File: config.mk
export PLATFORM = asap7
export DESIGN_NAME = can_frame_tracker_flat
export DESIGN_NICKNAME = d
export VERILOG_FILES = /design/src/rtl/can_pkg.sv /design/src/rtl/can_frame_tracker_if.sv /design/src/rtl/can_bit_destuff.sv /design/src/rtl/can_frame_tracker.sv /design/src/flat_wrapper.sv
export SDC_FILE = /design/constraint.sdc
export NUM_CORES = 1
export LEC_CHECK = 0
export ABC_AREA = 1
export BUFFER_PORTS_ARGS = -buffer_cell BUFx4_ASAP7_75t_R
export CAP_MARGIN = 30
export CORE_ASPECT_RATIO = 0.8
export CORE_MARGIN = 2
export CORE_UTILIZATION = 45
export CORNER = TC
export DETAILED_ROUTE_END_ITERATION = 8
export HOLD_SLACK_MARGIN = 5.0
export PLACE_DENSITY = 0.66
export SLEW_MARGIN = 40
export SYNTH_ARGS = -nofsm -noshare
export SYNTH_HDL_FRONTEND = slang
export SYNTH_SLANG_ARGS = --single-unit
File: constraint.sdc
# times in ps, capacitances in fF
create_clock -name SP -period 680 [get_ports SP]
set_input_delay 34 -clock SP [delete_from_list [all_inputs] [get_ports SP]]
set_output_delay 34 -clock SP [all_outputs]
set_load 2 [all_outputs]
File: src/rtl/can_pkg.sv
// can_pkg: CAN field codes, fixed field lengths and the per-field bit-length lookup
package can_pkg;
  typedef enum logic [4:0] {
    WAIT_IDLE, IDLE, SOF, ID_A, SRR_RTR, IDE, ID_B, RTR_EXT, R1, R0,
    DLC, DATA, CRC, CRC_DEL, ACK, ACK_DEL, EOF, INTERMISSION
  } field_e;
  localparam int ID_A_LEN         = 11;
  localparam int ID_B_LEN         = 18;
  localparam int DLC_LEN          = 4;
  localparam int CRC_LEN          = 15;
  localparam int EOF_LEN          = 7;
  localparam int INTERMISSION_LEN = 3;
  localparam int MAX_DATA_BITS    = 64;
  function automatic logic [6:0] field_len(input field_e f, input logic [6:0] data_bits);
    return f == ID_A         ? 7'(ID_A_LEN) :
           f == ID_B         ? 7'(ID_B_LEN) :
           f == DLC          ? 7'(DLC_LEN) :
           f == DATA         ? data_bits :
           f == CRC          ? 7'(CRC_LEN) :
           f == EOF          ? 7'(EOF_LEN) :
           f == INTERMISSION ? 7'(INTERMISSION_LEN) : 7'd1;
  endfunction
endpackage

File: src/rtl/can_frame_tracker_if.sv
// can_frame_tracker_if: sampled bus bit in, frame-tracking status out
interface can_frame_tracker_if;
  import can_pkg::*;
  logic       RX;
  logic       EOF_Flag;
  logic       frame_active;
  field_e     field;
  logic       rx_bit;
  logic       rx_bit_valid;
  logic [3:0] dlc;
  logic       stuff_error;
  logic       form_error;
  modport master (
    output RX,
    input  EOF_Flag, frame_active, field, rx_bit, rx_bit_valid, dlc, stuff_error, form_error
  );
  modport slave (
    input  RX,
    output EOF_Flag, frame_active, field, rx_bit, rx_bit_valid, dlc, stuff_error, form_error
  );
endinterface

File: src/rtl/can_bit_destuff.sv
// can_bit_destuff: run-length tracker that flags stuff bits and stuff errors in the stuffed region
module can_bit_destuff (
  input  logic SP,
  input  logic reset,
  input  logic RX,
  input  logic enable,
  input  logic restart,
  output logic is_stuff,
  output logic stuff_error
);
  logic [2:0] r_run;
  logic       r_prev;
  assign is_stuff    = enable && r_run == 3'd5;
  assign stuff_error = is_stuff && RX == r_prev;
  always_ff @(posedge SP)
    if (!reset) begin
      r_run  <= '0;
      r_prev <= 1'b0;
    end else if (restart) begin
      r_run  <= 3'd1;
      r_prev <= 1'b0;
    end else if (enable) begin
      r_run  <= (is_stuff || RX != r_prev) ? 3'd1 : r_run + 3'd1;
      r_prev <= RX;
    end
endmodule

File: src/rtl/can_frame_tracker.sv
// can_frame_tracker: CAN 2.0 field sequencer with destuffing and EOF window; CAN_EXT_ID_EN enables 29-bit IDs
module can_frame_tracker
  import can_pkg::*;
#(
  parameter int IDLE_BITS = 11
) (
  input logic SP,
  input logic reset,
  can_frame_tracker_if.slave bus
);
  localparam int IW = $clog2(IDLE_BITS + 1);
  field_e        r_field, w_field;
  logic [6:0]    r_cnt, w_cnt_inc, w_data_bits;
  logic [IW-1:0] r_idle;
  logic [3:0]    r_dlc, w_dlc_new;
  logic [2:0]    r_dlc_sr;
  logic          r_rtr, r_eof_n, r_active, r_rx_bit, r_valid, r_stuff_err, r_form_err;
  logic          w_stuffed, w_restart, w_is_stuff, w_stuff_err, w_last, w_idle_done;
  logic          w_valid, w_ide_err, w_form;
  can_bit_destuff u_destuff (
    .SP(SP), .reset(reset), .RX(bus.RX), .enable(w_stuffed), .restart(w_restart),
    .is_stuff(w_is_stuff), .stuff_error(w_stuff_err)
  );
  // CRC_DEL stays in the stuffed region so a stuff bit owed after the last CRC bit is still checked
  assign w_stuffed   = r_field >= ID_A && r_field <= CRC_DEL;
  assign w_restart   = r_field == IDLE && !bus.RX;
  assign w_cnt_inc   = r_cnt + 7'd1;
  assign w_data_bits = r_rtr ? 7'd0 : r_dlc[3] ? 7'(MAX_DATA_BITS) : {1'b0, r_dlc[2:0], 3'b000};
  assign w_last      = w_cnt_inc == field_len(r_field, w_data_bits);
  assign w_dlc_new   = {r_dlc_sr, bus.RX};
  assign w_idle_done = bus.RX && r_idle == IW'(IDLE_BITS - 1);
  assign w_valid     = w_restart || (r_field >= ID_A && r_field <= CRC && !w_is_stuff);
`ifdef CAN_EXT_ID_EN
  assign w_ide_err   = 1'b0;
`else
  assign w_ide_err   = r_field == IDE && bus.RX;
`endif
  assign w_form      = !w_is_stuff && (w_ide_err || (!bus.RX && (r_field == CRC_DEL || r_field == ACK_DEL)));
  always_comb begin
    w_field = r_field;
    if (w_stuff_err)
      w_field = WAIT_IDLE;
    else if (!w_is_stuff)
      unique case (r_field)
        WAIT_IDLE:    w_field = w_idle_done ? IDLE : WAIT_IDLE;
        IDLE:         w_field = bus.RX ? IDLE : ID_A;
        ID_A:         w_field = w_last ? SRR_RTR : ID_A;
        SRR_RTR:      w_field = IDE;
`ifdef CAN_EXT_ID_EN
        IDE:          w_field = bus.RX ? ID_B : R0;
        ID_B:         w_field = w_last ? RTR_EXT : ID_B;
        RTR_EXT:      w_field = R1;
        R1:           w_field = R0;
`else
        IDE:          w_field = bus.RX ? WAIT_IDLE : R0;
`endif
        R0:           w_field = DLC;
        DLC:          w_field = !w_last ? DLC : (r_rtr || w_dlc_new == 4'd0) ? CRC : DATA;
        DATA:         w_field = w_last ? CRC : DATA;
        CRC:          w_field = w_last ? CRC_DEL : CRC;
        CRC_DEL:      w_field = bus.RX ? ACK : WAIT_IDLE;
        ACK:          w_field = ACK_DEL;
        ACK_DEL:      w_field = bus.RX ? EOF : WAIT_IDLE;
        EOF:          w_field = !bus.RX ? WAIT_IDLE : w_last ? INTERMISSION : EOF;
        INTERMISSION: w_field = !bus.RX ? WAIT_IDLE : w_last ? IDLE : INTERMISSION;
        default:      w_field = WAIT_IDLE;
      endcase
  end
  always_ff @(posedge SP)
    if (!reset) begin
      r_field     <= WAIT_IDLE;
      r_cnt       <= '0;
      r_idle      <= '0;
      r_dlc_sr    <= '0;
      r_dlc       <= '0;
      r_rtr       <= 1'b0;
      r_eof_n     <= 1'b1;
      r_active    <= 1'b0;
      r_rx_bit    <= 1'b0;
      r_valid     <= 1'b0;
      r_stuff_err <= 1'b0;
      r_form_err  <= 1'b0;
    end else begin
      r_field     <= w_field;
      r_cnt       <= (w_field != r_field || r_field == WAIT_IDLE || r_field == IDLE) ? '0 :
                     w_is_stuff ? r_cnt : w_cnt_inc;
      r_idle      <= (r_field == WAIT_IDLE && bus.RX && !w_idle_done) ? r_idle + 1'b1 : '0;
      // a dominant EOF bit leaves the window low one more SP so the EOF checker sees it
      r_eof_n     <= !(w_field == EOF || (r_field == EOF && !bus.RX));
      r_active    <= w_field >= ID_A && w_field <= EOF;
      r_valid     <= w_valid;
      r_stuff_err <= w_stuff_err;
      r_form_err  <= w_form;
      if (w_valid)
        r_rx_bit <= bus.RX;
      if (!w_is_stuff && (r_field == SRR_RTR || r_field == RTR_EXT))
        r_rtr <= bus.RX;
      if (r_field == DLC && !w_is_stuff) begin
        r_dlc_sr <= w_dlc_new[2:0];
        if (w_last)
          r_dlc <= w_dlc_new;
      end
    end
  assign bus.EOF_Flag     = r_eof_n;
  assign bus.frame_active = r_active;
  assign bus.field        = r_field;
  assign bus.rx_bit       = r_rx_bit;
  assign bus.rx_bit_valid = r_valid;
  assign bus.dlc          = r_dlc;
  assign bus.stuff_error  = r_stuff_err;
  assign bus.form_error   = r_form_err;
endmodule

File: src/flat_wrapper.sv
// flat-port wrapper written by rule: the top's interface ports become plain ports
module can_frame_tracker_flat import can_pkg::*;
#(
  parameter int IDLE_BITS = 11
)
  (SP, reset, bus_RX, bus_EOF_Flag, bus_frame_active, bus_field, bus_rx_bit, bus_rx_bit_valid, bus_dlc, bus_stuff_error, bus_form_error);
  can_frame_tracker_if bus_i ();
  input logic SP;
  input logic reset;
  input wire logic [$bits(bus_i.RX)-1:0] bus_RX;
  output wire logic [$bits(bus_i.EOF_Flag)-1:0] bus_EOF_Flag;
  output wire logic [$bits(bus_i.frame_active)-1:0] bus_frame_active;
  output wire logic [$bits(bus_i.field)-1:0] bus_field;
  output wire logic [$bits(bus_i.rx_bit)-1:0] bus_rx_bit;
  output wire logic [$bits(bus_i.rx_bit_valid)-1:0] bus_rx_bit_valid;
  output wire logic [$bits(bus_i.dlc)-1:0] bus_dlc;
  output wire logic [$bits(bus_i.stuff_error)-1:0] bus_stuff_error;
  output wire logic [$bits(bus_i.form_error)-1:0] bus_form_error;
  assign bus_i.RX = bus_RX;
  assign bus_EOF_Flag = bus_i.EOF_Flag;
  assign bus_frame_active = bus_i.frame_active;
  assign bus_field = bus_i.field;
  assign bus_rx_bit = bus_i.rx_bit;
  assign bus_rx_bit_valid = bus_i.rx_bit_valid;
  assign bus_dlc = bus_i.dlc;
  assign bus_stuff_error = bus_i.stuff_error;
  assign bus_form_error = bus_i.form_error;
  can_frame_tracker #(.IDLE_BITS(IDLE_BITS)) u_core (.SP(SP), .reset(reset), .bus(bus_i));
endmodule
==> metrics.cfg <==
[worst_setup_path]
critPathMaxFanout=14
timing.rr.end=u_core.r_cnt[5]
reg2reg_depth=13
crit_type=reg2reg
timing.reg2reg.setup_slack_ps=166
cp_data_required_time_ps=722
rr_startpoint=u_core.bus.field[3]
cp-end-kind=flip-flop
worst_setup_path_start_kind=flip-flop
critPathArrivalTime_ps=556

[floorplan]
die-area_sq_um=185
ios=18
initial_utilization_pct=46.3
rows=31
die_x_um=14.7
fp.dieH_um=12.6
core_area_sq_um=89.0

[synth]
ys_seq_area_share_pct=24.1
synth_comb_area_leader=simple AND/OR/NAND/NOR gates
yosys.area_share.adder_pct=0
ys_seq_elements=34
syn_inst=354
synth_xor_area_share_pct=3.11
synth_cell_types=34
synthSimpleGateAreaFrac_pct=40.8
synth_area_sq_um=41.2
avgSynthCellArea_sq_um=0.116
synth_compound_area_share_pct=21.5
yosysWarnings=1
syn_nets=357

[place]
place_inst=422
port_buffers=17
hpwlAfterDp_um=673
place_worst_setup_slack_ps=173
place.gp.congestion=0.610
dpl_cell_area_sq_um=43.2

[cts]
worstSkewPairLatency_ps=56
numCtsBuffers=5
cts_setup_buffers=0
root_buffer=BUFx4
path_clk_slew_ps=22
clockBufferDepth=2
cts.sinks=34
cts_tree=done
htreeDepth=2

[route]
wl_per_cell_um=1.94
wl_m2_um=386
finalWirelength_um=834
detail-route-antenna-nets=0
drt_iter0_markers=75
dr.pass1.iters=4
vias_per_cell=6.69
drc_errors=0
dr_wl_m3_um=353
vias=2885
top_layer=M5
route.m4.wl_um=79

[sta]
setup_tns_ps=0
relSlewSlack_pct=57.3
whs_ps=19.0
slew_viol_final=0
fin_crit_ps=514
maxClockFrequency_ghz=1.94
skew_ps=3.19
timing.final.hold_violations=0
worst_pin_slew_ps=137
final-setup-viol-count=0
setup_ws_ps=166
finalCritPeriodShare_pct=75.6
rsz0062_at_grt=false

[global_route]
grt_pass1_vias=2647
grt_max_degree=15
grt_pass1_wl_um=1330
grt_usage_pct=5.59
grt-ovfl-total=0

[final_layout]
drive_gt1_share_pct=23.3
stdcell_count=431
final_area_sq_um=44.2
final_util_pct=49.6
fill_cells=475
n_antenna_cell=0
syn_to_final_growth_pct=7.29
final_nets=371

[power]
leakagePower_nw=44.6
p_total_uw=108
power.internal_uw=84.5
p_per_area_mw_per_mm2=2450
peakVddDrop_v=0.000884
switchingPower_uw=23.5
pwr-share-clk_pct=40.8
p_comb_share_pct=4.3
seqPwrFrac_pct=54.8
p_sw_share_pct=21.8

[worst_hold_path]
min_to=u_core.bus.EOF_Flag
hold_path.class=in2reg
min_from=reset
worstHoldPathCells=3

[status]
outcome=finished, final reports clean

[run]
maxCapViolCount=0

-- power groups by stage --
| stage | clock network, mW | logic [mW] | registers (mW) |
|---|---|---|---|
| final | 0.0442 | 0.00467 | 0.0593 |
| after global routing | 0.0465 | 0.00487 | 0.0593 |
| after CTS | 0.0447 | 0.00464 | 0.0593 |
| after detailed placement | 0 | 0.00453 | 0.0618 |
| after global placement | 0 | 0.00453 | 0.0618 |
| after floorplan | 0 | 0.00381 | 0.0617 |
-- worst max-delay path by stage --
| stage | from | end | cells after the start | slack, ps |
|---|---|---|---|---|
| final | u_core.bus.field[3] | u_core.r_cnt[5] | 13 | 166 |
| after global routing | u_core.bus.field[3] | u_core.r_cnt[5] | 13 | 143 |
| after CTS | u_core.bus.field[3] | u_core.r_cnt[5] | 13 | 170 |
| after detailed placement | u_core.bus.field[3] | u_core.r_cnt[5] | 13 | 173 |
| after global placement | u_core.bus.field[3] | u_core.r_cnt[4] | 13 | 183 |
| after floorplan | u_core.r_cnt[0] | u_core.r_cnt[0] | 14 | 287 |
-- flip-flops by register name, indices dropped and copies added, names as in the netlist, 3 cells and up --
name / count
u_core.bus.dlc: 4
u_core.r_dlc_sr: 3
u_core.bus.field: 5
u_core.u_destuff.r_run: 3
u_core.r_idle: 4
u_core.r_cnt: 7
-- cells by family (layout without fill, tap and decap cells) --
family,after synthesis,in the layout
xor gates and xnor gates,8,8
AOI/OAI and AO/OA,81,81
DFF,34,34
buffers and inverters,70,85
and+or+nand+nor,161,161
-- layout make-up --
cell class / count / area (sq um) / area share (%)
multi-input combinational: 250 / 26.9 / 60.9
sequential: 34 / 9.91 / 22.4
clock buffer: 8 / 0.904 / 2.04
tap: 62 / 1.81 / 4.09
inverter: 59 / 2.84 / 6.43
timing repair buffer: 18 / 1.81 / 4.09
-- routing by layer --
metal,vias up,GRT usage (%)
M1,1171,-
M7,-,0
M2,1541,15.0
M3,157,9.46
M6,0,0
M5,0,1.33
M4,16,1.61
-- synth_stat cells --
library cell	n	area share, %
INVx3	2	0.35
XOR2x2	7	2.7
AND3x1	19	4.0
INVx4	1	0.21
OR3x1	5	1.1
OAI21x1	20	5.7
NOR2x2	8	2.8
INVx1	49	5.2
AND4x1	4	0.99
XNOR2x2	1	0.39
INVx6	1	0.28
INVx2	6	0.85
OA21x2	7	1.7
AOI22x1	1	0.35
AND5x1	1	0.28
AOI211x1	1	0.42
BUFx6f	2	0.71
NAND2x2	7	2.5
NOR2x1	45	9.6
DFFHQNx1	34	24
OR2x2	2	0.42
NAND3x1	14	5.4
AND2x2	12	2.5
BUFx2	6	1.1
OA211x2	5	1.4
AO32x1	1	0.28
NOR3x1	9	3.5
AOI221x1	1	0.50
AO21x1	23	4.9
BUFx12f	3	1.9
AND2x4	1	0.35
OR4x1	1	0.25
NAND2x1	33	7.0
AOI21x1	22	6.2
-- what timing repair did --
action	CTS	global route
endpoints found under the hold margin	1	0
resized for setup	0	0
hold buffers	1	0
-- cells in the final DEF, fill, tap and decap left out --
cell	Yosys	routed
AND2x2	12	12
AND2x4	1	1
AND3x1	19	19
AND4x1	4	4
AND5x1	1	1
AO21x1	23	23
AO32x1	1	1
AOI211x1	1	1
AOI21x1	22	22
AOI221x1	1	1
AOI22x1	1	1
BUFx10	0	1
BUFx2	6	2
BUFx4	0	22
BUFx4f	0	1
DFFHQNx1	34	34
INVx1	49	49
INVx2	6	6
INVx3	2	2
INVx4	1	1
INVx6	1	1
NAND2x1	33	33
NAND2x2	7	7
NAND3x1	14	14
NOR2x1	45	45
NOR2x2	8	8
NOR3x1	9	9
OA211x2	5	5
OA21x2	7	7
OAI21x1	20	20
OR2x2	2	2
OR3x1	5	5
OR4x1	1	1
XNOR2x2	1	1
XOR2x2	7	7
-- critical path, stage by stage (launching register included) --
cell      delay [ps]
DFFHQNx1         111
NOR2x1            51
NAND2x2           37
NOR2x2            20
NOR2x2            36
AND2x4            39
INVx1             42
NAND2x1           31
OAI21x1           15
NOR2x1            14
OAI21x1           14
AOI21x1           20
OAI21x1           44
NOR3x1            20
Power figures use the tool's default switching activity.
